[src/rtl/serial_out_pkg.sv]
// Shared types and helpers for the multi-channel serial output engine.
package serial_out_pkg;

  typedef enum logic [1:0] {
    ST_IDLE  = 2'd0,
    ST_SHIFT = 2'd1,
    ST_GAP   = 2'd2
  } state_t;

  localparam int unsigned DROP_CNT_W = 8;
  localparam int unsigned GAP_CNT_W  = 8;

  // Effective bits per frame: the requested count, limited to the word width.
  function automatic int unsigned clamp_len(input int unsigned count, input int unsigned limit);
    return (count > limit) ? limit : count;
  endfunction

endpackage

[src/rtl/serial_out_engine_if.sv]
// Frame handshake bus between the frame resolver (master) and the serial output engine (slave).
interface serial_out_engine_if #(
  parameter int unsigned NUM_CH = 8,
  parameter int unsigned DATA_W = 16,
  parameter int unsigned CNT_W  = 16
);
  logic                     frame_valid;
  logic                     frame_ready;
  logic [NUM_CH*DATA_W-1:0] frame_data;
  logic [NUM_CH-1:0]        frame_vld_ch;
  logic [CNT_W-1:0]         frame_count;
  logic                     frame_crc_ok;

  modport master (
    output frame_valid, frame_data, frame_vld_ch, frame_count, frame_crc_ok,
    input  frame_ready
  );

  modport slave (
    input  frame_valid, frame_data, frame_vld_ch, frame_count, frame_crc_ok,
    output frame_ready
  );
endinterface

[src/rtl/gray2bin_dec.sv]
// Combinational Gray-to-binary decoder: each binary bit is the XOR of all Gray bits at or above it.
module gray2bin_dec #(
  parameter int unsigned W = 16
) (
  input  logic [W-1:0] gray,
  output logic [W-1:0] bin_c
);

  logic acc;

  always_comb begin
    bin_c = '0;
    acc   = 1'b0;
    for (int i = int'(W) - 1; i >= 0; i--) begin
      acc      = acc ^ gray[i];
      bin_c[i] = acc;
    end
  end

endmodule

[src/rtl/serial_out_engine.sv]
// Accepts resolved frames, optionally Gray-decodes each channel word, and shifts N bits
// out on every enabled channel; bad frames are dropped and counted.
module serial_out_engine
  import serial_out_pkg::*;
#(
  parameter int unsigned NUM_CH      = 8,
  parameter int unsigned DATA_W      = 16,
  parameter int unsigned CNT_W       = 16,
  parameter bit          MSB_FIRST   = 1'b1,
  parameter bit          GRAY_DECODE = 1'b1,
  parameter int unsigned GAP_CYCLES  = 2
) (
  input  logic                  clk_out16x,
  input  logic                  rst,
  serial_out_engine_if.slave    frm,
  output logic [NUM_CH-1:0]     data_out,
  output logic [NUM_CH-1:0]     data_vld,
  output logic                  busy,
  output logic                  frame_done,
  output logic                  frame_drop,
  output logic [DROP_CNT_W-1:0] drop_cnt
);

  localparam int unsigned BIT_W = $clog2(DATA_W + 1);

  state_t                 state;
  logic                   ready_q;
  logic [NUM_CH-1:0]      mask_q;
  logic [BIT_W-1:0]       bit_cnt;
  logic [GAP_CNT_W-1:0]   gap_cnt;
  logic [DATA_W-1:0]      sreg [NUM_CH];

  int unsigned            n_c;
  logic                   accept_c;
  logic                   bad_c;
  logic [DATA_W-1:0]      dec_c       [NUM_CH];
  logic [DATA_W-1:0]      load_word_c [NUM_CH];
  logic [DATA_W-1:0]      load_rest_c [NUM_CH];
  logic [DATA_W-1:0]      run_rest_c  [NUM_CH];
  logic [NUM_CH-1:0]      load_bit_c;
  logic [NUM_CH-1:0]      run_bit_c;

  assign frm.frame_ready = ready_q;
  assign accept_c = frm.frame_valid && ready_q;
  assign bad_c    = !frm.frame_crc_ok || (frm.frame_vld_ch == '0) || (frm.frame_count == '0);

  // Per-channel word decode on the accept path.
  for (genvar c = 0; c < NUM_CH; c++) begin : g_ch
    if (GRAY_DECODE) begin : g_dec
      gray2bin_dec #(.W(DATA_W)) u_dec (
        .gray  (frm.frame_data[c*DATA_W +: DATA_W]),
        .bin_c (dec_c[c])
      );
    end else begin : g_pass
      assign dec_c[c] = frm.frame_data[c*DATA_W +: DATA_W];
    end
  end

  // MSB-first pre-aligns bit N-1 to the top so both orders shift a fixed end out.
  always_comb begin
    n_c = clamp_len(32'(frm.frame_count), DATA_W);
    for (int c = 0; c < int'(NUM_CH); c++) begin
      load_word_c[c] = MSB_FIRST ? (dec_c[c] << (DATA_W - n_c)) : dec_c[c];
      load_bit_c[c]  = MSB_FIRST ? load_word_c[c][DATA_W-1] : load_word_c[c][0];
      load_rest_c[c] = MSB_FIRST ? (load_word_c[c] << 1) : (load_word_c[c] >> 1);
      run_bit_c[c]   = MSB_FIRST ? sreg[c][DATA_W-1] : sreg[c][0];
      run_rest_c[c]  = MSB_FIRST ? (sreg[c] << 1) : (sreg[c] >> 1);
    end
  end

  // FSM, counters, shift array and drop counter.
  always_ff @(posedge clk_out16x) begin
    if (rst) begin
      state      <= ST_IDLE;
      ready_q    <= 1'b0;
      mask_q     <= '0;
      bit_cnt    <= '0;
      gap_cnt    <= '0;
      data_out   <= '0;
      data_vld   <= '0;
      busy       <= 1'b0;
      frame_done <= 1'b0;
      frame_drop <= 1'b0;
      drop_cnt   <= '0;
      for (int c = 0; c < int'(NUM_CH); c++) sreg[c] <= '0;
    end else begin
      frame_done <= 1'b0;
      frame_drop <= 1'b0;
      unique case (state)
        ST_IDLE: begin
          ready_q <= 1'b1;
          if (accept_c) begin
            if (bad_c) begin
              frame_drop <= 1'b1;
              if (drop_cnt != '1) drop_cnt <= drop_cnt + DROP_CNT_W'(1);
            end else begin
              state    <= ST_SHIFT;
              busy     <= 1'b1;
              ready_q  <= 1'b0;
              mask_q   <= frm.frame_vld_ch;
              bit_cnt  <= BIT_W'(n_c - 1);
              data_out <= load_bit_c & frm.frame_vld_ch;
              data_vld <= frm.frame_vld_ch;
              for (int c = 0; c < int'(NUM_CH); c++) sreg[c] <= load_rest_c[c];
            end
          end
        end
        ST_SHIFT: begin
          if (bit_cnt == '0) begin
            data_out   <= '0;
            data_vld   <= '0;
            frame_done <= 1'b1;
            if (GAP_CYCLES == 0) begin
              state   <= ST_IDLE;
              busy    <= 1'b0;
              ready_q <= 1'b1;
            end else begin
              state   <= ST_GAP;
              gap_cnt <= GAP_CNT_W'(GAP_CYCLES - 1);
            end
          end else begin
            bit_cnt  <= bit_cnt - BIT_W'(1);
            data_out <= run_bit_c & mask_q;
            for (int c = 0; c < int'(NUM_CH); c++) sreg[c] <= run_rest_c[c];
          end
        end
        ST_GAP: begin
          if (gap_cnt == '0) begin
            state   <= ST_IDLE;
            busy    <= 1'b0;
            ready_q <= 1'b1;
          end else begin
            gap_cnt <= gap_cnt - GAP_CNT_W'(1);
          end
        end
        default: begin
          state   <= ST_IDLE;
          busy    <= 1'b0;
          ready_q <= 1'b0;
        end
      endcase
    end
  end

endmodule

[src/flat_wrapper.sv]
// flat-port wrapper written by rule: the top's interface ports become plain ports
module serial_out_engine_flat import serial_out_pkg::*;
#(
  parameter int unsigned NUM_CH      = 8,
  parameter int unsigned DATA_W      = 16,
  parameter int unsigned CNT_W       = 16,
  parameter bit          MSB_FIRST   = 1'b1,
  parameter bit          GRAY_DECODE = 1'b1,
  parameter int unsigned GAP_CYCLES  = 2
)
  (clk_out16x, rst, data_out, data_vld, busy, frame_done, frame_drop, drop_cnt, frm_frame_valid, frm_frame_data, frm_frame_vld_ch, frm_frame_count, frm_frame_crc_ok, frm_frame_ready);
  serial_out_engine_if #(.NUM_CH(NUM_CH), .DATA_W(DATA_W), .CNT_W(CNT_W)) frm_i ();
  input  logic clk_out16x;
  input  logic rst;
  output logic [NUM_CH-1:0] data_out;
  output logic [NUM_CH-1:0] data_vld;
  output logic busy;
  output logic frame_done;
  output logic frame_drop;
  output logic [DROP_CNT_W-1:0] drop_cnt;
  input wire logic [$bits(frm_i.frame_valid)-1:0] frm_frame_valid;
  input wire logic [$bits(frm_i.frame_data)-1:0] frm_frame_data;
  input wire logic [$bits(frm_i.frame_vld_ch)-1:0] frm_frame_vld_ch;
  input wire logic [$bits(frm_i.frame_count)-1:0] frm_frame_count;
  input wire logic [$bits(frm_i.frame_crc_ok)-1:0] frm_frame_crc_ok;
  output wire logic [$bits(frm_i.frame_ready)-1:0] frm_frame_ready;
  assign frm_i.frame_valid = frm_frame_valid;
  assign frm_i.frame_data = frm_frame_data;
  assign frm_i.frame_vld_ch = frm_frame_vld_ch;
  assign frm_i.frame_count = frm_frame_count;
  assign frm_i.frame_crc_ok = frm_frame_crc_ok;
  assign frm_frame_ready = frm_i.frame_ready;
  serial_out_engine #(.NUM_CH(NUM_CH), .DATA_W(DATA_W), .CNT_W(CNT_W), .MSB_FIRST(MSB_FIRST), .GRAY_DECODE(GRAY_DECODE), .GAP_CYCLES(GAP_CYCLES)) u_core (.clk_out16x(clk_out16x), .rst(rst), .frm(frm_i), .data_out(data_out), .data_vld(data_vld), .busy(busy), .frame_done(frame_done), .frame_drop(frame_drop), .drop_cnt(drop_cnt));
endmodule
[config.mk]
export PLATFORM = ihp-sg13g2
export DESIGN_NAME = serial_out_engine_flat
export DESIGN_NICKNAME = d
export VERILOG_FILES = /design/src/rtl/serial_out_pkg.sv /design/src/rtl/serial_out_engine_if.sv /design/src/rtl/gray2bin_dec.sv /design/src/rtl/serial_out_engine.sv /design/src/flat_wrapper.sv
export SDC_FILE = /design/constraint.sdc
export NUM_CORES = 1
export LEC_CHECK = 0
export ABC_AREA = 1
export BUFFER_PORTS_ARGS = -buffer_cell sg13g2_buf_2
export CAP_MARGIN = 20
export CORE_ASPECT_RATIO = 0.7
export CORE_UTILIZATION = 60
export DETAILED_ROUTE_END_ITERATION = 12
export PLACE_DENSITY = 0.83
export SLEW_MARGIN = 25
export SYNTH_ARGS = -nofsm -noshare
export SYNTH_HDL_FRONTEND = slang
export SYNTH_HIERARCHICAL = 1
export SYNTH_SLANG_ARGS = --single-unit
[constraint.sdc]
create_clock -name clk_out16x -period 8.3 [get_ports clk_out16x]
set_clock_uncertainty 0.15 [all_clocks]
set_input_delay 0.83 -clock clk_out16x [delete_from_list [all_inputs] [get_ports clk_out16x]]
set_output_delay 0.83 -clock clk_out16x [all_outputs]
set_load 0.05 [all_outputs]
* Word-level counts from Yosys, hierarchy flattened *
Memory sizes are Yosys's and may differ from the RTL's.
Cells that the tools add are included.

storage, ports and cells
  bits in registers = 51
  memory bits (writable) = 120
  bits of input ports = 156
  output and inout port bits = 28
  word-level logic and storage cells = 256
  memories kept = 1

memory list
  memory       depth  bits a word  read ports  clocked after memory_dff  write ports  line                     text
  u_core.sreg  8      15           8           0                         8            serial_out_engine.sv:31  logic [DATA_W-1:0] sreg [NUM_CH];

cells by class
  add/sub/neg operators = 5
  $lt $le $gt $ge = 1
  equality and inequality tests = 9
  shifts and indexed selects = 8
  multiplexer cells = 57
  bitwise operators = 142
  reductions and logical operators = 22

operators by type and width
  operator                                                         count
  left shift 16 x 32 -> 16 bit                                     8
  two-way mux 15 bit                                               16
  XOR 1 bit                                                        120
  two-way mux 8 bit                                                8
  case mux 8 bit (2 select lines)                                  3
  AND reduction 4 bit                                              5
  two-way mux 1 bit                                                18
  subtractor 5 x 16 -> 17 bit (first input constant)               1
  AND 8 bit                                                        2
  greater-than comparator 16 x 5 -> 1 bit (second input constant)  1
  zero test 16 bit                                                 1
  zero test 8 bit                                                  2
  two-way mux 16 bit                                               1
  OR 1 bit                                                         16
  two-way mux 5 bit                                                3
  case mux 5 bit (2 select lines)                                  1
  subtractor 5 x 1 -> 5 bit (second input constant)                2
  AND reduction 3 bit                                              3
  adder 8 x 1 -> 8 bit (second input constant)                     1
  two-way mux 2 bit                                                4
  != test 8 bit (second input constant)                            1
  subtractor 8 x 1 -> 8 bit (second input constant)                1
  != test 2 x 1 -> 1 bit (second input constant)                   3
  != test 2 bit (second input constant)                            3
  other kinds (14)                                                 20

* Logic depth before layout (Yosys ltp) *
Gate-level depths: netlist of run 1.

  depth after elaboration = 20
  gate-level depth with buffers = 37

* Modules after synthesis *
Netlist of run 1, hierarchy kept.

by module, submodules not included
  module             instances  cells each  area each (um^2)
  serial_out_engine  1          2,289       26,585.9
  gray2bin_dec       8          68          615.1

* Worst setup path before layout of run 1 *
Ideal clock, no wire load.

  kind = input-to-reg
  from = input port frm_frame_data[126]
  to = memory u_core/sreg[1][54] (netlist bit)
  setup time = 0.119 ns
  arrival time = 2.930 ns
  data required time = 8.031 ns
  slack = 5.102 ns
  stages = 29
  path buffers = 1
  path through = inv_4 > nand2_2 > nand3_1 > nand3_1 > nand2_2 > nand2_1 > nand3_1 > nand3_1 > nand2_2 > nand2_1 > nand3_1 > nand3_1 > nand2_2 > nand2_1 > nand3_1 > nand3_1 > nand3_1 > nand3_1 > nand2_2 > nand2_2 > nand2_2 > buf_1 > inv_1 > nand2_1 > nand2_1 > nor3_1 > nand2b_1 > nand3_1 > nand3_1

RTL lines
  item         line                     text
  from (decl)  flat_wrapper.sv:22       input wire logic [$bits(frm_i.frame_data)-1:0] frm_frame_data;
  to (decl)    serial_out_engine.sv:31

==> results of run 1 <==
-- worst max-delay path by stage --
stage,from,to,slack (ns)
6_report,frm_frame_count[14],u_core/sreg[1][28],4.76
5_1_grt,frm_frame_data[110],u_core/sreg[1][39],4.55
4_1_cts,frm_frame_count[14],u_core/sreg[1][28],4.82
3_5_place_dp,frm_frame_count[14],u_core/sreg[1][28],4.43
3_3_place_gp,frm_frame_count[14],u_core/sreg[1][23],4.46
2_1_floorplan,frm_frame_data[126],u_core/sreg[1][54],5.10
-- area by class of cell --
type	count	area [µm²]	share of cell area (%)
Clock buffer	49	1500	4.32
Clock inverter	11	59.9	0.172
Inverter	246	1420	4.08
Multi-Input combinational cell	2233	19100	55.0
Sequential cell	171	8380	24.1
Tie cell	171	1240	3.57
Timing Repair Buffer	377	3070	8.82
-- layout by cell type, fill, tap and decap left out, drive strengths merged --
cell type	n
nand3b	6
nand2	1296
xnor2	7
tiehi	171
nand4	18
nor2b	31
o21ai	45
buf	426
nor4	3
xor2	1
a21o	3
dfrbpq	171
and3	14
a21oi	77
inv	257
a22oi	12
and2	2
nand2b	89
nor2	71
nor3	14
nand3	544
-- flip-flops by register name (all words and copies together), names as in the netlist --
register	count
u_core/bit_cnt	5
u_core/drop_cnt	8
u_core/state	2
u_core/data_vld	8
u_core/mask_q	8
u_core/frm.frame_ready	1
u_core/busy	1
u_core/frame_drop	1
u_core/data_out	8
u_core/frame_done	1
u_core/gap_cnt	8
u_core/sreg	120
-- cell families after synthesis --
kind of cell / synth area share [%]
AND/OR/NAND/NOR: 56.2
buffers and inverters: 12.7
flip-flops: 26.6
AO/OA/AOI/OAI: 4.17
XOR/XNOR: 0.369
other: 0.0230
-- stage by stage --
step	hold WS [ns]	setup WS, ns	cells
3_3_place_gp	0.124	4.46	3198
3_5_place_dp	0.126	4.43	3198
5_1_grt	0.152	4.55	3258
2_1_floorplan	0.115	5.10	3003
4_1_cts	0.135	4.82	3258
6_report	0.137	4.76	3258
-- routing by layer --
layer	part of all wire, %	GRT usage (%)	wire, µm
Metal2	52	35.4	38100
Metal3	40	19.3	29200
Metal4	8.0	0.630	5860
Metal5	0.22	0	158
-- power groups by stage --
stage	Sequential [mW]	Combinational (mW)	Clock, mW
CTS	1.18	0.476	0.854
global placement	1.19	0.458	0
detailed placement	1.19	0.473	0
floorplan	1.20	0.351	0
global route	1.18	0.537	0.891
finish	1.18	0.485	0.849
==> out/qor.txt, run 1 <==
Most frequent cells after synthesis -> nand2_1 (1065), nand3_1 (544), nand2_2 (231)
Synth Warn # -> 12
Antenna Violating Nets Remaining -> 0
Crit Reg-Reg Startpoint -> u_core/state[0]
# rows -> 50
Slowest stage delay, CP -> 0.54 ns
Largest net degree at the start of global routing -> 17
Max IR drop VDD -> 2.56 mV
Final slew viol count -> 0
Cell repeated most along the worst path -> buf_1
CP Class -> in -> reg
Most common flop cell mapped by yosys -> dfrbpq_1
Register area share after synthesis -> 26.6%
Cts repair resizes -> 0
Yosys top cell area share -> 26.6%
Root Driver -> buf_8
R2R depth -> 14
Pleak -> 1210 nW
Max Freq -> 0.282 GHz
RSZ-0062 raised after global routing -> no
WL final -> 73200 µm
Most frequent cell after synthesis -> nand2_1
Fin. Hold Viols -> 0
Mean Syn Cell Area -> 11.1 µm²
Gr usage total -> 13.4%
Tmin final -> 3.54 ns
CP Cell Sequence -> buf_2 > nor2_2 > nand2_2 > nor4_1 > nand4_1 > nand3_1 > nand2_2 > inv_8 > buf_1 > buf_1 > buf_1 > buf_1 > buf_1 > nand2_1 > nand3_1
Sw Pwr -> 604 µW
Synthesis-to-layout area growth -> 10.5%
Ratio of cells with drive above 1 in the final layout -> 16.9%
Period utilization -> 42.7%
Power Internal -> 1.91 mW
GPL Wtd Cong -> 0.550
Yosys top cell by area -> dfrbpq_1
Clock latency on the worst-skew pair -> 0.37 ns
DR iter-0 viols -> 1663
Actual slew at the worst max-slew pin -> 0.984 ns
Startpoint types -> input port
Synth area leaders -> dfrbpq_1 (27%), nand2_1 (25%), nand3_1 (16%)
Routed vias -> 19438
WHS Endpoint -> u_core/gap_cnt[7]
Post-CTS setup buffer count -> 0
Number of iterations in the first detailed-routing pass -> 5
#FFs+latches synth -> 171
Worst min path class -> reg -> reg
Placed Instance Area -> 33200 µm²
Via/cell ratio -> 5.97
Hold-fix buffers, CTS -> 0
Failing checks -> max-fanout violations
R2r setup slk -> 5.40 ns
Worst path depth -> 15
Crit path max-delay family -> simple AND/OR/NAND/NOR gates
Chip Height -> 227 µm
Cell count after synthesis -> 2833
CP arrival -> 3.64 ns
Die X -> 309 µm
Nets -> 3405
CTS tree -> built
Crit Path Max Fanout -> 8
ANT cells -> 0
Fin area -> 34800 µm²
DRC -> 0
Longest Clk Path Bufs -> 3
Synth cell types -> 34
Sequential power share -> 46.9%
Vias in the first global route -> 18222
Die Area -> 70000 µm²
CORE AREA -> 51700 µm²
Slowest CP cell -> nand4_1
Buf/Inv on CP -> 7
Clock transition at path regs -> 0.03 ns
Worst R2R End -> u_core/sreg[1][11]
I/O pin total -> 184
Logic pwr share -> 19.3%
Routed length per instance -> 22.5 µm
First-pass GRT wire length -> 116000 µm
Endpoints failing setup -> 0
Sum Neg Setup Slack -> 0 ns
Max Cap Violations -> 0
Initial antenna violation count -> 0
Post-DP HPWL -> 61600 µm
Setup crit end kind -> flop
Hold depth -> 1
Slew headroom -> 60.8%
Num CTS Buffers -> 49
Sw Ratio -> 24.0%
Clock power frac -> 33.8%
Status -> finished with violations
# clock sinks -> 171
H-tree level count -> 5
Max-fanout violation count -> 1
HP Start -> u_core/gap_cnt[7]
FILL cells -> 2842
Initial core utilization -> 60.9%
PD cells -> 72.2 nW/µm²
Remaining global-route overflow -> 0
CP required -> 8.40 ns
Post-layout util -> 67.3%
I/O Buffers -> 183
Power, Total -> 2.51 mW
Cell Area, Synth -> 31500 µm²
# Taps -> 0
Note: power is estimated with default switching activity, not from simulation.
==> run 2, diff against run 1 <==
--- a/config.mk
+++ b/config.mk
@@ -5,7 +5,7 @@
 export SDC_FILE = /design/constraint.sdc
 export NUM_CORES = 1
 export LEC_CHECK = 0
-export ABC_AREA = 1
+export ABC_AREA = 0
 export BUFFER_PORTS_ARGS = -buffer_cell sg13g2_buf_2
 export CAP_MARGIN = 20
 export CORE_ASPECT_RATIO = 0.7
==> constraint.sdc (replaced) <==
create_clock -name clk_out16x -period 3.4 [get_ports clk_out16x]
set_clock_uncertainty 0.15 [all_clocks]
set_input_delay 0.34 -clock clk_out16x [delete_from_list [all_inputs] [get_ports clk_out16x]]
set_output_delay 0.34 -clock clk_out16x [all_outputs]
set_load 0.05 [all_outputs]
==> run 2 against run 1 <==
- first-iteration DRC count rose by 51%
- die area decreased by 2.9%
- worst hold slack worse by 0.073 ns
- synthesized cell count is 28% lower
- count of clock-buffer cells in the layout unchanged
- the run still ends with max-fanout violations unresolved
- sequential power rose to 2.5 times the previous value
- largest power group is now combinational cells
- synthesized area fell by 3.3%
- critical path depth fell by 3
- non-clock buffer count is 15 higher
- critical path type unchanged
==> out/qor.txt, run 2 <==
Pleak -> 1250 nW
Dpl cells -> 2327
I/O Buffers -> 183
Slowest stage delay, CP -> 0.38 ns
Synth Warn # -> 12
Slowest CP cell -> xnor2_1
Endpoints failing setup -> 0
Most common flop cell mapped by yosys -> dfrbpq_1
Clock latency on the worst-skew pair -> 0.38 ns
Max reg flops -> 120
GPL Wtd Cong -> 0.627
R2r setup slk -> 0.79 ns
CP Cell Sequence -> buf_2 > xnor2_1 > xnor2_1 > xnor2_1 > xor2_1 > xnor2_1 > nand3_1 > a21oi_1 > a21oi_1 > o21ai_1 > a22oi_1 > a21oi_1
Routed length per instance -> 36.8 µm
Ratio of cells with drive above 1 in the final layout -> 11.9%
Fin. Hold Viols -> 0
Hold-fix buffers, CTS -> 0
RSZ-0062 raised after global routing -> no
Most frequent cells after synthesis -> xnor2_1 (200), dfrbpq_1 (171), nand2_1 (165)
Synthesis-to-layout area growth -> 8.65%
Actual slew at the worst max-slew pin -> 0.616 ns
CP arrival -> 2.94 ns
Startpoint types -> input port
Number of iterations in the first detailed-routing pass -> 5
CTS tree -> built
CP required -> 3.50 ns
Failing checks -> max-fanout violations
R2R depth -> 12
Yosys top cell area share -> 27.5%
Remaining global-route overflow -> 0
CP Class -> in -> reg
Buf/Inv on CP -> 1
Num CTS Buffers -> 49
Crit Reg-Reg Startpoint -> u_core/state[0]
DRC -> 0
WHS Endpoint -> u_core/mask_q[3]
Root Driver -> buf_8
Longest Clk Path Bufs -> 3
Worst min path class -> in -> reg
WL final -> 87900 µm
Die X -> 304 µm
Max Freq -> 0.351 GHz
Sum Neg Setup Slack -> 0 ns
Gr busiest metal -> Metal2
Post-layout util -> 66.5%
Worst R2R End -> u_core/sreg[0][16]
Power, Total -> 8.38 mW
Slew headroom -> 75.4%
# rows -> 49
Crit Path Max Fanout -> 5
Crit path max-delay family -> XOR/XNOR gates
Yosys top cell by area -> dfrbpq_1
Cell count after synthesis -> 2052
Max-fanout violation count -> 1
Max IR drop VDD -> 8.39 mV
Chip Height -> 224 µm
Status -> finished with violations
Cts repair resizes -> 0
Cell Area, Synth -> 30500 µm²
Vias in the first global route -> 17085
DR iter-0 viols -> 2516
Metal3 usage -> 29.1%
Cell repeated most along the worst path -> xnor2_1
Antenna Violating Nets Remaining -> 0
Largest net degree at the start of global routing -> 17
PD cells -> 253 nW/µm²
Finished Layout Cells -> 2387
H-tree level count -> 5
# clock sinks -> 171
Nets -> 2534
Clock transition at path regs -> 0.03 ns
Final slew viol count -> 0
Routing usage on Metal4 -> 1.02%
First-pass GRT wire length -> 129000 µm
HP Start -> frm_frame_vld_ch[3]
Die Area -> 68000 µm²
Max Cap Violations -> 0
Commonest non-fill, non-tap cell in the layout -> buf_2
Mean Syn Cell Area -> 14.8 µm²
Period utilization -> 83.7%
CORE AREA -> 49800 µm²
Initial antenna violation count -> 0
Metal2 usage -> 33.8%
Synth cell types -> 39
Routed vias -> 17628
Synth area leaders -> dfrbpq_1 (28%), xnor2_1 (9.5%), mux2_1 (6.9%)
#FFs+latches synth -> 171
Gr usage total -> 16.3%
Post-DP HPWL -> 71500 µm
ANT cells -> 0
FILL cells -> 2426
I/O pin total -> 184
Register area share after synthesis -> 27.5%
Most frequent cell after synthesis -> xnor2_1
Setup crit end kind -> flop
Post-CTS setup buffer count -> 0
Tmin final -> 2.85 ns
Via/cell ratio -> 7.39
Most frequent cells in the layout -> buf_2 (203), xnor2_1 (200), buf_1 (187), dfrbpq_1 (171), tiehi (171)
Biggest register -> u_core/sreg
Initial core utilization -> 61.2%
# Taps -> 0
Hold depth -> 3
-- run 2: cell count changes after synthesis, moves of 134 or more --
| cell | delta |
|---|---|
| nand3_1 | -468 |
| nand2_2 | -230 |
| nand2_1 | -900 |
| xnor2_1 | +193 |
| a22oi_1 | +134 |
| inv_1 | -146 |
-- run 2: logic make-up after synthesis --
logic type	Yosys count	share of synthesized area [%]
compound gates	515	18.0
xor+xnor	241	11.5
buf+inv	374	12.8
flops	171	27.5
mux	169	13.6
other cells	1	0.0238
simple gates	581	16.7
-- run 2: per-stage QoR --
stage | hold slack [ns] | setup WS, ns | area, µm²
detailed placement | 0.131 | 0.274 | 31500
global route | 0.0151 | 0.499 | 33100
finish | 0.0639 | 0.554 | 33100
global placement | 0.125 | 0.373 | 31500
CTS | 0.0140 | 0.667 | 33100
floorplan | 0.112 | 1.13 | 31700
-- run 2: cell type report --
cell class	count	area (µm²)	area share (%)
tie	171	1240	3.75
clock inverter	11	59.9	0.181
inverter	87	488	1.47
sequential	171	8380	25.3
multi-input combinational	1506	18200	55.0
timing repair buffer	392	3240	9.78
clock buffer	49	1500	4.54
-- run 2: worst max path at each step --
| stage | startpoint | slack, ns | end | depth (start not counted) |
|---|---|---|---|---|
| 3_5_place_dp | frm_frame_data[47] | 0.27 | u_core/data_out[2] | 12 |
| 6_report | frm_frame_data[47] | 0.55 | u_core/data_out[2] | 12 |
| 3_3_place_gp | frm_frame_data[47] | 0.37 | u_core/data_out[2] | 12 |
| 4_1_cts | frm_frame_data[47] | 0.67 | u_core/data_out[2] | 12 |
| 2_1_floorplan | frm_frame_data[111] | 1.13 | u_core/sreg[1][44] | 14 |
| 5_1_grt | frm_frame_data[47] | 0.50 | u_core/data_out[2] | 12 |
-- run 2: metal layers --
layer	part of all wire, %	wire (µm)
Metal5	3.7	3270
Metal4	9.2	8080
Metal3	48	42200
Metal2	39	34400
-- run 2: worst reg2reg max path, stage delays in order (launching register included) --
cell and delay [ns]:
dfrbpq_1 0.21, buf_1 0.17, nand2b_1 0.12, a21oi_1 0.08, buf_1 0.22, inv_1 0.25, nor2_1 0.31, buf_1 0.25
buf_1 0.19, buf_1 0.18, buf_1 0.20, a22oi_1 0.10, o21ai_1 0.05
-- run 2: power by group --
group          internal [mW]  switching [mW]  total [mW]
sequential              2.91          0.0623        2.97
combinational           1.16            2.14        3.30
clock                   1.41           0.705        2.11
total                   5.47            2.91        8.38
==> run 3, diff against run 2 <==
--- a/config.mk
+++ b/config.mk
@@ -9,9 +9,9 @@
 export BUFFER_PORTS_ARGS = -buffer_cell sg13g2_buf_2
 export CAP_MARGIN = 20
 export CORE_ASPECT_RATIO = 0.7
-export CORE_UTILIZATION = 60
+export CORE_UTILIZATION = 56
 export DETAILED_ROUTE_END_ITERATION = 12
-export PLACE_DENSITY = 0.83
+export PLACE_DENSITY = 0.81
 export SLEW_MARGIN = 25
 export SYNTH_ARGS = -nofsm -noshare
 export SYNTH_HDL_FRONTEND = slang
==> constraint.sdc (replaced) <==
create_clock -name clk_out16x -period 2.4 [get_ports clk_out16x]
set_clock_uncertainty 0.15 [all_clocks]
set_input_delay 0.24 -clock clk_out16x [delete_from_list [all_inputs] [get_ports clk_out16x]]
set_output_delay 0.24 -clock clk_out16x [all_outputs]
set_load 0.05 [all_outputs]
==> run 3 against run 2 <==
- the flow still finishes with violations (max-fanout violations)
- worst hold slack worse by 0.012 ns
- sequential power up 42%
- global-route usage down 0.41 points
- setup slack worse by 0.47 ns
- critical endpoint is now u_core/sreg[0][41]
- sequential share of layout area down 1.4 points
- die area up 6.2%
- register-to-register slack worse by 0.63 ns
- first-iteration DRC count down 20%
- combinational power up 51%
- non-clock buffer count up 123
==> out/qor.txt, run 3 (synthesis gave the netlist of run 2 again) <==
Status -> finished with violations
Failing checks -> max-fanout violations
CP required -> 2.41 ns
Initial antenna violation count -> 0
Gr usage total -> 15.9%
# Taps -> 0
RSZ-0062 raised after global routing -> no
Die Area -> 72200 µm²
CORE AREA -> 53700 µm²
Logic pwr share -> 37.4%
Crit Path Max Fanout -> 6
Setup crit start -> frm_frame_data[47]
Slew headroom -> 83.2%
Post-DP HPWL -> 73900 µm
Nets -> 2657
Actual slew at the worst max-slew pin -> 0.422 ns
Sw Pwr -> 4.41 mW
Startpoint types -> input port
Longest Clk Path Bufs -> 3
CP arrival -> 2.33 ns
Power, Total -> 13.3 mW
Initial core utilization -> 56.8%
Final slew viol count -> 0
Routed wl Metal3 -> 42700 µm
First-pass GRT wire length -> 131000 µm
Fin. Hold Viols -> 0
Final hold slack -> 0.0523 ns
WL final -> 89400 µm
Storage element area -> 8380 µm²
Remaining global-route overflow -> 0
ANT cells -> 0
Number of iterations in the first detailed-routing pass -> 5
Worst R2R End -> u_core/sreg[0][44]
Synthesis-to-layout area growth -> 15.2%
Commonest non-fill, non-tap cell in the layout -> buf_1
Largest net degree at the start of global routing -> 17
Chip Height -> 230 µm
# rows -> 51
Pleak -> 1400 nW
Max-fanout violation count -> 1
H-tree level count -> 5
Max IR drop VDD -> 23.3 mV
Clock power frac -> 30.9%
PD cells -> 379 nW/µm²
I/O Buffers -> 183
CP Class -> in -> reg
DR iter-0 viols -> 2019
Period utilization -> 96.7%
Vias in the first global route -> 17473
Crit Reg-Reg Startpoint -> u_core/frm.frame_ready
Ratio of cells with drive above 1 in the final layout -> 13.6%
Endpoints failing setup -> 0
Routed Metal4 length -> 8390 µm
Routed vias -> 17846
CTS tree -> built
I/O pin total -> 184
GPL Wtd Cong -> 0.641
# clock sinks -> 171
FILL cells -> 2657
Max Cap Violations -> 0
Max reg flops -> 120
R2R depth -> 8
Power Internal -> 8.89 mW
Sw Ratio -> 33.2%
DRC -> 0
Metal2 Wirelength -> 35400 µm
Routed length per instance -> 35.6 µm
Antenna Violating Nets Remaining -> 0
Worst min path class -> in -> reg
Crit path to -> u_core/sreg[0][41]
Clock latency on the worst-skew pair -> 0.29 ns
Tmin final -> 2.32 ns
Clock transition at path regs -> 0.02 ns
Max Freq -> 0.431 GHz
Via/cell ratio -> 7.11
Biggest register -> u_core/sreg
Multi-input gate area -> 18200 µm²
Die X -> 314 µm
Num CTS Buffers -> 49
Root Driver -> buf_16
Sequential power share -> 31.7%
Most frequent cells in the layout -> buf_1 (254), buf_2 (236), xnor2_1 (200), dfrbpq_1 (171), tiehi (171)
R2r setup slk -> 0.16 ns
Setup crit end kind -> flop
run 3: worst min path at each step:
| stage | endpoint | cells after the start | slack, ns | start |
|---|---|---|---|---|
| after floorplan | u_core/sreg[0][17] | 2 | 0.11 | u_core/sreg[0][16] |
| after global placement | u_core/sreg[0][3] | 2 | 0.12 | u_core/sreg[0][2] |
| after detailed placement | u_core/sreg[0][3] | 2 | 0.13 | u_core/sreg[0][2] |
| after CTS | u_core/mask_q[5] | 3 | 0.003 | frm_frame_vld_ch[5] |
| final | u_core/data_out[6] | 3 | 0.05 | frm_frame_vld_ch[6] |
| after global routing | u_core/data_out[6] | 3 | 0.02 | frm_frame_vld_ch[6] |
run 3: what timing repair did:
action,in CTS,in global routing
hold endpoints to repair,2,0
setup buffers,0,14
hold buffers,2,0
gates resized for setup,0,2
setup endpoints to repair,0,18
run 3: area by class of cell:
cell class                      count  share of cell area (%)
Multi-Input combinational cell   1506                    51.9
Sequential cell                   171                    23.9
Timing Repair Buffer              515                    12.8
Clock buffer                       49                    6.33
Tie cell                          171                    3.54
Inverter                           87                    1.39
Clock inverter                     11                   0.171
run 3: stage by stage:
step           setup TNS, ns  cell area (µm²)  instances  setup slack [ns]  utilization [%]
3_3_place_gp          -0.323            32700       2434            -0.129             60.8
5_1_grt                    0            35100       2510           0.00549             65.4
4_1_cts                    0            35000       2496            0.0435             65.2
2_1_floorplan              0            31700       2222             0.231                -
6_report                   0            35100       2510            0.0803             65.4
3_5_place_dp           -2.81            32700       2434            -0.256             60.8
run 3: power by group through the flow:
stage	Sequential (mW)	Combinational [mW]	Clock, mW
after floorplan	4.23	3.31	0
after global placement	4.23	4.45	0
after detailed placement	4.24	4.62	0
after CTS	4.21	4.64	4.11
after global routing	4.22	5.17	4.25
final	4.21	4.97	4.11
run 3: critical path: stages:
cell and delay [ns]:
buf_2 0.08, xnor2_1 0.17, xnor2_1 0.26, xnor2_1 0.20, xor2_1 0.25, inv_2 0.12, xnor2_1 0.18, inv_1 0.09
nor2_1 0.07, a221oi_1 0.27, a21oi_1 0.17, a221oi_1 0.18, o21ai_1 0.08
run 3: routing by layer:
metal / part of all wire [%] / track usage (%)
Metal2: 40 / 33.5
Metal3: 48 / 28.0
Metal4: 9.4 / 1.17
Metal5: 3.2 / 1.32
